### config.mk
export PLATFORM = ihp-sg13g2
export DESIGN_NAME = lcd_mode_ctrl
export DESIGN_NICKNAME = d
export VERILOG_FILES = /design/src/rtl/lcd_mode_ctrl_pkg.sv /design/src/rtl/lcd_mode_ctrl_stat_irq.sv /design/src/rtl/lcd_mode_ctrl.sv
export SDC_FILE = /design/constraint.sdc
export NUM_CORES = 1
export LEC_CHECK = 0
export BUFFER_PORTS_ARGS = -buffer_cell sg13g2_buf_2
export CAP_MARGIN = 20
export CELL_PAD_IN_SITES_DETAIL_PLACEMENT = 1
export CELL_PAD_IN_SITES_GLOBAL_PLACEMENT = 1
export CORE_MARGIN = 22
export CORE_UTILIZATION = 38
export DETAILED_ROUTE_END_ITERATION = 10
export PLACE_DENSITY_LB_ADDON = 0.2
export SLEW_MARGIN = 30
export SYNTH_ARGS = -nofsm -noshare
export SYNTH_HDL_FRONTEND = slang
export SYNTH_SLANG_ARGS = --single-unit
### constraint.sdc
create_clock -name clock -period 1.1 [get_ports clock]
set_clock_uncertainty 0.2 [all_clocks]
set_input_delay 0.11 -clock clock [delete_from_list [all_inputs] [get_ports clock]]
set_output_delay 0.11 -clock clock [all_outputs]
set_load 0.01 [all_outputs]
### src/rtl/lcd_mode_ctrl_pkg.sv
// Shared LCD timing constants and mode encoding for the mode sequencer and the pixel fetcher.
package lcd_pkg;

    localparam int LCD_DOTS_PER_LINE  = 456;
    localparam int LCD_OAM_DOTS       = 80;
    localparam int LCD_VISIBLE_LINES  = 144;
    localparam int LCD_TOTAL_LINES    = 154;
    localparam int LCD_LCD_WIDTH      = 160;
    localparam int LCD_LY153_ZERO_DOT = 4;

    typedef enum logic [1:0] {
        MODE_HBLANK = 2'd0,
        MODE_VBLANK = 2'd1,
        MODE_OAM    = 2'd2,
        MODE_XFER   = 2'd3
    } lcd_mode_t;

endpackage

### src/rtl/lcd_mode_ctrl_stat_irq.sv
// STAT interrupt line: masks the four sources, ORs them and pulses on a rising edge only,
// so a line that stays high across source changes raises no extra interrupt.
module lcd_stat_irq
    import lcd_pkg::*;
(
    input  logic       clock,
    input  logic       nreset,
    input  logic       lcd_en,
    input  lcd_mode_t  mode,
    input  logic       ly_eq,
    input  logic [3:0] src_en,
    output logic       stat_irq
);

    logic [2:0] mode_hit;
    logic       stat_line;
    logic       line_reg;
    logic       irq_reg;

    genvar gi;
    generate
        for (gi = 0; gi < 3; gi++) begin : g_mode_src
            assign mode_hit[gi] = src_en[gi] && (mode == 2'(gi));
        end
    endgenerate

    assign stat_line = (|mode_hit) || (ly_eq && src_en[3]);

    always_ff @(posedge clock) begin
        if (nreset || !lcd_en) begin
            line_reg <= 1'b0;
            irq_reg  <= 1'b0;
        end else begin
            line_reg <= stat_line;
            irq_reg  <= stat_line && !line_reg;
        end
    end

    assign stat_irq = irq_reg;

endmodule

### src/rtl/lcd_mode_ctrl.sv
// Per-dot LCD mode/line/dot sequencer with STAT/VBlank interrupts and CPU lock outputs.
// Optional LCD_LY153_EARLY_ZERO_EN: LY reads 0 from dot 4 of line 153.
module lcd_mode_ctrl
    import lcd_pkg::*;
#(
    parameter int DOTS_PER_LINE = LCD_DOTS_PER_LINE,
    parameter int OAM_DOTS      = LCD_OAM_DOTS,
    parameter int VISIBLE_LINES = LCD_VISIBLE_LINES,
    parameter int TOTAL_LINES   = LCD_TOTAL_LINES,
    parameter int LCD_WIDTH     = LCD_LCD_WIDTH
) (
    input  logic       clock,
    input  logic       nreset,
    input  logic       lcd_en,
    input  logic [7:0] lyc,
    input  logic [3:0] stat_src_en,
    input  logic       x_inc,
    output logic [1:0] mode_n,
    output logic [7:0] y_pos,
    output logic [7:0] x_pos,
    output logic [8:0] dot_count,
    output logic       ly_eq_lyc,
    output logic       stat_irq,
    output logic       vblank_irq,
    output logic       vram_lock,
    output logic       oam_lock
);

    localparam logic [8:0] LAST_DOT     = 9'(DOTS_PER_LINE - 1);
    localparam logic [8:0] LAST_OAM_DOT = 9'(OAM_DOTS - 1);
    localparam logic [7:0] VBLANK_LINE  = 8'(VISIBLE_LINES);
    localparam logic [7:0] LAST_LINE    = 8'(TOTAL_LINES - 1);
    localparam logic [7:0] LAST_PIXEL   = 8'(LCD_WIDTH - 1);
    localparam logic [7:0] X_DONE       = 8'(LCD_WIDTH);

    lcd_mode_t  mode_reg, mode_next;
    logic [7:0] ly_reg, ly_next;
    logic [7:0] y_pos_reg, y_pos_next;
    logic [7:0] x_reg, x_next;
    logic [8:0] dot_reg, dot_next;
    logic       running_reg;
    logic       ly_eq_reg, ly_eq_next;
    logic       vblank_reg;
    logic       vram_lock_reg;
    logic       oam_lock_reg;

    always_comb begin
        mode_next = mode_reg;
        ly_next   = ly_reg;
        x_next    = x_reg;
        dot_next  = dot_reg + 9'd1;
        if (!running_reg) begin
            mode_next = MODE_OAM;
            ly_next   = 8'd0;
            x_next    = 8'd0;
            dot_next  = 9'd0;
        end else if (dot_reg == LAST_DOT) begin
            // Line end wins even over an unfinished mode 3.
            dot_next  = 9'd0;
            ly_next   = (ly_reg == LAST_LINE) ? 8'd0 : ly_reg + 8'd1;
            mode_next = (ly_next >= VBLANK_LINE) ? MODE_VBLANK : MODE_OAM;
            x_next    = 8'd0;
        end else if (mode_reg == MODE_OAM && dot_reg == LAST_OAM_DOT) begin
            mode_next = MODE_XFER;
            x_next    = 8'd0;
        end else if (mode_reg == MODE_XFER && x_inc) begin
            if (x_reg == LAST_PIXEL) begin
                mode_next = MODE_HBLANK;
                x_next    = X_DONE;
            end else begin
                x_next = x_reg + 8'd1;
            end
        end
    end

    always_comb begin
        y_pos_next = ly_next;
`ifdef LCD_LY153_EARLY_ZERO_EN
        if (ly_next == LAST_LINE && dot_next >= 9'(LCD_LY153_ZERO_DOT)) begin
            y_pos_next = 8'd0;
        end
`endif
    end

    assign ly_eq_next = (y_pos_reg == lyc);

    always_ff @(posedge clock) begin
        if (nreset || !lcd_en) begin
            running_reg   <= 1'b0;
            mode_reg      <= MODE_HBLANK;
            ly_reg        <= 8'd0;
            y_pos_reg     <= 8'd0;
            x_reg         <= 8'd0;
            dot_reg       <= 9'd0;
            ly_eq_reg     <= 1'b0;
            vblank_reg    <= 1'b0;
            vram_lock_reg <= 1'b0;
            oam_lock_reg  <= 1'b0;
        end else begin
            running_reg   <= 1'b1;
            mode_reg      <= mode_next;
            ly_reg        <= ly_next;
            y_pos_reg     <= y_pos_next;
            x_reg         <= x_next;
            dot_reg       <= dot_next;
            ly_eq_reg     <= ly_eq_next;
            vblank_reg    <= running_reg && ly_reg == VBLANK_LINE && dot_reg == 9'd0;
            vram_lock_reg <= (mode_next == MODE_XFER);
            oam_lock_reg  <= (mode_next == MODE_OAM) || (mode_next == MODE_XFER);
        end
    end

    // The mode term is taken one dot late so it lines up with the one-dot-late LYC compare;
    // otherwise the line would drop for a dot at each line start and break STAT blocking.
    lcd_stat_irq u_stat_irq (
        .clock    (clock),
        .nreset   (nreset),
        .lcd_en   (lcd_en),
        .mode     (mode_reg),
        .ly_eq    (ly_eq_next),
        .src_en   (stat_src_en),
        .stat_irq (stat_irq)
    );

    assign mode_n     = mode_reg;
    assign y_pos      = y_pos_reg;
    assign x_pos      = x_reg;
    assign dot_count  = dot_reg;
    assign ly_eq_lyc  = ly_eq_reg;
    assign vblank_irq = vblank_reg;
    assign vram_lock  = vram_lock_reg;
    assign oam_lock   = oam_lock_reg;

endmodule

# --- Yosys cells after proc, flatten, opt, wreduce, memory -nomap -nowiden ---
# Cells that the tools add are included.
word_totals:
  reg_bits: 34
  inputBits: 16
op_classes:
  n_addsub: 3
  magnitude_cmp: 1
  n_eq_ne: 11
  muxes: 9
  n_bitwise: 1
  reduce_logical: 20
op_table:
  columns: ["operator", "n"]
  rows:
  - ["equality test 8 bit (second input constant)", 3]
  - ["adder 8 x 1 -> 8 bit (second input constant)", 2]
  - ["two-way mux 8 bit", 2]
  - ["two-way mux 2 bit", 6]
  - ["adder 9 x 1 -> 9 bit (second input constant)", 1]
  - ["equality test 9 x 7 -> 1 bit (second input constant)", 1]
  - ["equality test 9 bit (second input constant)", 1]
  - ["logical AND 1 bit", 9]
  - ["zero test 9 bit", 1]
  - ["equality test 2 bit (second input constant)", 4]
  - ["equality test 8 bit", 1]
  - ["greater-or-equal comparator 8 bit (second input constant)", 1]
  - ["OR reduction 3 bit", 2]
  - ["OR reduction 4 bit", 1]
  - ["logical OR 1 bit", 3]
  - ["equality test 2 x 1 -> 1 bit (second input constant)", 1]
  - ["zero test 1 bit", 2]
  - ["zero test 2 bit", 1]
  - ["OR reduction 2 bit", 1]
  - ["two-way mux 1 bit", 1]
  - ["NOT 1 bit", 1]

# --- Logic depth before layout (Yosys ltp) ---
# Gate-level depths: netlist of the first run.
logic_depth:
  ltp_word: 8
  mapped_depth: 6
  mapped_depth_nobuf: 5

# --- Hierarchy ---
# Synthesis of the first run repeated with hierarchy kept, for this count alone.
hier_totals:
  cells_unflattened: 185
  area_unflattened_um2: 3186.1
modules_own_cells:
  columns: ["module", "n_inst", "cells_per_inst", "area_per_inst_um2", "seq_area_each_um2"]
  rows:
  - ["lcd_mode_ctrl", 1, 174, 2999.2, 1518.7]
  - ["lcd_stat_irq", 1, 11, 186.9, 98.0]

# --- Worst setup path after synthesis of the first run ---
# No wires, ideal clock.
synth_path:
  kind: "register to register"
  startpoint: "reg dot_reg[0] (netlist: dot_count[0])"
  endpoint: "reg y_pos_reg[2] (netlist: y_pos[2])"
  t_arrival_ps: 943
  required_ps: 779
  path_slack_ps: -165
  path_stages_with_launch: 7
  synth_period_minus_slack_ps: 1265
  path_cell_list: "dfrbpq_1 > and3_2 > and4_2 > buf_8 > nand3_1 > xor2_1 > nor2_1"
synth_between:
  elab_chain_cells: 1
synth_lines:
  columns: ["element", "line", "source"]
  rows:
  - ["start, declared", "lcd_mode_ctrl.sv:40", "logic [8:0] dot_reg, dot_next;"]
  - ["start signal, assigned", "lcd_mode_ctrl.sv:105", "dot_reg <= dot_next;"]
  - ["equality test 9 bit", "lcd_mode_ctrl.sv:57", "end else if (dot_reg == LAST_DOT) begin"]
  - ["end signal, assigned", "lcd_mode_ctrl.sv:103", "y_pos_reg <= y_pos_next;"]
  - ["end, declared", "lcd_mode_ctrl.sv:38", "logic [7:0] y_pos_reg, y_pos_next;"]
# Every way passes these cells.
# A chain may end at the register's enable or synchronous reset.

# --- Worst setup path in the final report of the first run ---
layout_path:
  startpoint: "reg dot_reg[2] (netlist: dot_count[2])"
  endpoint: "reg y_pos_reg[6] (netlist: y_pos[6])"
# Same word-level chain as after synthesis.

==> qor.yml, run 1 <==
grt:
  gr-total-overflow: 0
  grt_first_pass_wirelength_um: 11600
  grt_max_degree: 9
  grt_pass1_vias: 1806
  antenna_found_initial: 0
  track_usage: 0.0593
clock_tree:
  path_clk_slew_ns: 0.04
  clock_latency_ns: 0.23
  cts_buffers: 9
  cts_sinks: 33
  clk_path_buf_depth: 2
  htree_levels: 3
  cts_tree: "done"
  ctsRootBufferMaster: "buf_4"
floorplan:
  initial_core_util: 0.397
  die_h_um: 135
  nWellTaps: 0
  rows: 23
  core_area_um2: 7890
  die_w_um: 135
  pin_count: 48
  dieArea_um2: 18200
power_and_ir_drop:
  p_switching_w: 0.000364
  seqPwrFrac: 0.693
  leakage_nw: 191
  combPwrFrac: 0.038
  p_sw_frac: 0.155
  p_total_w: 0.00236
  peakVddDrop_v: 0.00441
  powerDensity_nw_per_um2: 506
  p_clk_frac: 0.269
  p_int_w: 0.00199
timing:
  setup_ws_ns: -0.145
  max_freq_ghz: 0.803
  rsz0062_at_grt: "true"
  max-slew-margin-rel: 0.916
  worst_pin_slew_ns: 0.210
  maxSlewViolCount: 0
  fin_crit_ns: 1.24
  setup_viol: 22
  period_share: 1.13
  hold_viol: 0
  whs_ns: 0.00728
  drv_fanout: 0
  tns_ns: -2.04
cells_and_area:
  area_growth_pct: 48.6
  multi_input_area_um2: 1570
  regArea_um2: 1640
  final_cell_mix: "buf_1, buf_2, tiehi"
  fin_cells: 339
  drive_gt1_frac: 0.330
  antenna_cells: 0
  nFillCells: 551
  largest_reg_flops: 9
  final_common_cell: "buf_1"
  design_area_um2: 4660
  layout.nets: 350
logic_synthesis:
  ys_warn_count: 1
  synth.distinct_cells: 31
  syn_avg_cell_area_um2: 17.3
  synth_top_flop_cell: "dfrbpq_1"
  synth_cells: 181
  synth_seq_cells: 33
  synth_area_um2: 3130
  synth_seq_area_share: 0.516
critical_path:
  cp-start-kind: "register"
  cp.arrival_ns: 1.15
  worstPathMaxFanout: 7
  crit_slowest_cell: "and4_2"
  crit_family: "simple AND/OR/NAND/NOR gates"
  critPathRequiredTime_ns: 1.01
  critPathBufInv: 0
  critical_path.max_stage_delay_ns: 0.24
  crit_path_end_kind: "register"
  path_cells: "and3_2 > and4_2 > nand4_1 > xor2_1 > nor2_1"
  critPathKind: "reg2reg"
hold_path:
  hold_class: "in2reg"
place:
  placed_cell_area_um2: 4150
  hpwl_um: 5740
  gp_congestion: 0.505
  placed_cells: 308
  port-buffer-count: 47
drt:
  firstDrtPassIters: 4
  finalWirelength_um: 7370
  vias: 1627
  vias_per_cell: 4.80
  routedWlPerCell_um: 21.8
  drtAntennaViolNets: 0
  drc: 0
  drt_iter0_markers: 55
status:
  outcome: "complete, but fails checks"
  violations: "setup timing"
flow_run:
  maxCapViolations: 0
-- tightest hold or removal path: cells and delay by family --
kind / cells / cell delay, ns
buffers and inverters: 2 / 0.13
xor gates and xnor gates: 1 / 0.05
and+or+nand+nor: 2 / 0.11
-- synth_stat cells, drive strengths merged, types with 8 or more instances --
master / n / share of area
a21oi: 11 / 0.032
nor2b: 8 / 0.023
nand3: 8 / 0.023
xnor2: 16 / 0.074
nand2: 10 / 0.024
nor2: 25 / 0.058
nor3: 10 / 0.029
xor2: 11 / 0.051
dfrbpq: 33 / 0.52
nand4: 8 / 0.028
-- through the flow --
step	utilization	setup WS [ns]
detailed placement	0.527	-0.257
CTS	0.579	-0.151
global placement	0.527	-0.221
finish	0.590	-0.145
global route	0.590	-0.209
floorplan	-	-0.117
-- routing by layer --
| metal | routed length, um | vias up | global-route usage |
|---|---|---|---|
| Metal4 | 24 | 0 | 0 |
| Metal3 | 2930 | 6 | 0.0846 |
| Metal1 | - | 919 | - |
| Metal5 | 0 | - | 0 |
| Metal2 | 4420 | 702 | 0.163 |
-- power groups by stage --
| stage | clock [W] | combinational [W] | sequential (W) |
|---|---|---|---|
| 2_1_floorplan | 0 | 0.0000355 | 0.00165 |
| 3_3_place_gp | 0 | 0.0000697 | 0.00165 |
| 3_5_place_dp | 0 | 0.0000720 | 0.00165 |
| 4_1_cts | 0.000654 | 0.0000837 | 0.00163 |
| 5_1_grt | 0.000717 | 0.0000989 | 0.00163 |
| 6_report | 0.000635 | 0.0000884 | 0.00163 |
-- cells by family after synthesis --
kind of cell | count (synthesis) | share of synthesized area
flip-flops | 33 | 0.516
XOR/XNOR | 27 | 0.125
other | 1 | 0.00232
AO/OA/AOI/OAI | 15 | 0.0434
buffers and inverters | 10 | 0.0290
AND/OR/NAND/NOR | 94 | 0.278
multiplexers | 1 | 0.00637
-- area by class of cell --
type | instances | area share
multi-input combinational | 137 | 0.338
clock buffer | 9 | 0.0281
clock inverter | 7 | 0.00818
tie | 33 | 0.0514
timing repair buffer | 115 | 0.216
inverter | 5 | 0.00585
sequential | 33 | 0.352
-- worst paths after layout --
check,from,endpoint,slack (ns),depth (start not counted)
max,dot_count[2],y_pos[6],-0.14,5
min,lyc[6],ly_eq_lyc,0.007,5
max reg2reg,dot_count[2],y_pos[6],-0.14,5
min reg2reg,u_stat_irq.line_reg,u_stat_irq.stat_irq,0.05,1
-- what timing repair did --
action / in CTS / in global routing
hold endpoints to repair: 5 / 1
gates resized for setup: 25 / 15
setup buffers: 9 / 6
pin swaps: 26 / 19
hold buffers: 4 / 1
endpoints found under the setup margin: 25 / 31
Note: power is estimated with default switching activity, not from simulation.
==> run 2: changes to the inputs <==
- SKIP_CTS_REPAIR_TIMING: unset -> 1
- clock period: 1.1 -> 1 ns (I/O delays scaled with it)
==> run 2 against run 1 <==
  * The run still ends with setup timing unresolved
  * Cell area fell by 1.1%
  * Fmax fell by 3.1%
  * Total power rose by 9.5%
  * Worst setup slack got worse by 0.14 ns
  * Sequential share of layout area rose by 0.51 points
  * Highest routed layer unchanged
==> qor.yml, run 2 (synthesized netlist as in run 1, its figures left out) <==
status:
  violations: "setup timing"
  outcome: "complete, but fails checks"
timing:
  drv_fanout: 0  # unchanged
  hold_viol: 0  # unchanged
  tns_ns: -5.68  # -3.64 ns
  period_share: 1.28  # +0.152
  fin_crit_ns: 1.28  # +0.0393 ns
  max_freq_ghz: 0.779  # -3.1%
  setup_viol: 32  # +45%
  whs_ns: 0.0118  # +0.00456 ns
  maxSlewViolCount: 0  # unchanged
  max-slew-margin-rel: 0.914  # -0.00272
  rsz0062_at_grt: "true"
  worst_pin_slew_ns: 0.217  # +0.00683 ns
  setup_ws_ns: -0.284  # -0.139 ns
hold_path:
  hold_class: "in2reg"
cells_and_area:
  layout.nets: 351  # +0.29%
  drive_gt1_frac: 0.335  # +0.00491
  antenna_cells: 0  # unchanged
  final_common_cell: "buf_2"
  final_util: 0.584  # -0.00644
  final_cell_mix: "buf_2, buf_1, tiehi"
  largest_reg_flops: 9  # unchanged
  area_growth_pct: 47.0
drt:
  drc: 0  # unchanged
  finalWirelength_um: 7550  # +2.4%
  drt_iter0_markers: 49  # -11%
  vias_per_cell: 4.91  # +2.2%
  vias: 1668  # +2.5%
  routedWlPerCell_um: 22.2  # +2.1%
  firstDrtPassIters: 4  # unchanged
  drtAntennaViolNets: 0  # unchanged
grt:
  grt_pass1_vias: 1769  # -2.0%
  grt_first_pass_wirelength_um: 11300  # -2.5%
  grt_max_degree: 9  # unchanged
  antenna_found_initial: 0  # unchanged
  track_usage: 0.0572  # -0.00210
  gr-total-overflow: 0  # unchanged
power_and_ir_drop:
  powerDensity_nw_per_um2: 561  # +11%
  p_total_w: 0.00258  # +9.5%
  leakage_nw: 190  # -0.31%
  peakVddDrop_v: 0.00468  # +6.3%
critical_path:
  r2r_cells: 7  # +2
  cp-start-kind: "register"
  critPathKind: "reg2reg"
  reg2reg_from: "dot_count[0]"
  rrSetupSlack_ns: -0.28  # -0.14 ns
  worstPathMaxFanout: 3  # -4
  crit_path_end_kind: "register"
  endpoint: "dot_count[6]"
  critPathRequiredTime_ns: 0.91  # -0.10 ns
  cp.arrival_ns: 1.19  # +0.04 ns
  crit_start: "dot_count[0]"
  r2r-end: "dot_count[6]"
floorplan:
  die_w_um: 135  # unchanged
  rows: 23  # unchanged
  die_h_um: 135  # unchanged
  core_area_um2: 7890  # unchanged
  nWellTaps: 0  # unchanged
  dieArea_um2: 18200  # unchanged
  initial_core_util: 0.397  # unchanged
  pin_count: 48  # unchanged
clock_tree:
  path_clk_slew_ns: 0.04  # about the same
  cts_tree: "done"
  cts_sinks: 33  # unchanged
  cts_buffers: 9  # unchanged
  ctsRootBufferMaster: "buf_4"
  htree_levels: 3  # unchanged
  clock_latency_ns: 0.22  # about the same
  clk_path_buf_depth: 2  # unchanged
flow_run:
  maxCapViolations: 0  # unchanged
place:
  port-buffer-count: 47  # unchanged
  hpwl_um: 5820  # +1.5%
  gp_congestion: 0.495  # -1.9%
==> run 2: changes by cell type in the layout (fill, tap and decap cells not counted), sizes merged <==
cell,delta
buf,+2
dlygate4sd3,-1
==> run 2: area by class of cell <==
| class | count | area, um^2 |
|---|---|---|
| multi-input combinational | 137 | 1540 |
| fill | 570 | 3280 |
| sequential | 33 | 1650 |
| tie | 33 | 240 |
| clock buffer | 9 | 131 |
| timing repair buffer | 116 | 987 |
| clock inverter | 7 | 38.1 |
| inverter | 5 | 27.2 |
==> run 2: how the worst min path moves through the flow <==
stage	from	to	slack, ns	cells past startpoint
after floorplan	u_stat_irq.line_reg	u_stat_irq.stat_irq	0.02	1
after global placement	u_stat_irq.line_reg	u_stat_irq.stat_irq	0.03	1
after detailed placement	u_stat_irq.line_reg	u_stat_irq.stat_irq	0.04	1
after CTS	lcd_en	running_reg	-0.14	3
after global routing	lyc[4]	ly_eq_lyc	0.02	5
final	lyc[5]	ly_eq_lyc	0.01	5
==> run 2: where the power goes <==
part / internal [W] / switching [W]
clock: 0.000350 / 0.000339
combinational: 0.0000439 / 0.0000505
sequential: 0.00180 / 0.00000302
==> run 2: critical path, stage by stage (launching register included) <==
cell and delay, ns:
dfrbpq_2 0.19, and3_2 0.15, buf_1 0.10, nand4_1 0.17
buf_2 0.14, buf_1 0.07, xnor2_1 0.09, nor2_1 0.06
==> run 2: stage by stage <==
step                setup WS (ns)  instances  area (um^2)
floorplan                  -0.215        213         3410
finish                     -0.284        340         4600
global placement           -0.310        314         4210
CTS                        -0.351        330         4370
detailed placement         -0.335        314         4210
global route               -0.327        340         4600
==> run 2: metal layers <==
metal	vias to the layer above	wire length [um]	global-route usage
Metal3	6	2920	0.0809
Metal5	-	0	0
Metal4	0	20	0
Metal1	922	-	-
Metal2	740	4610	0.158
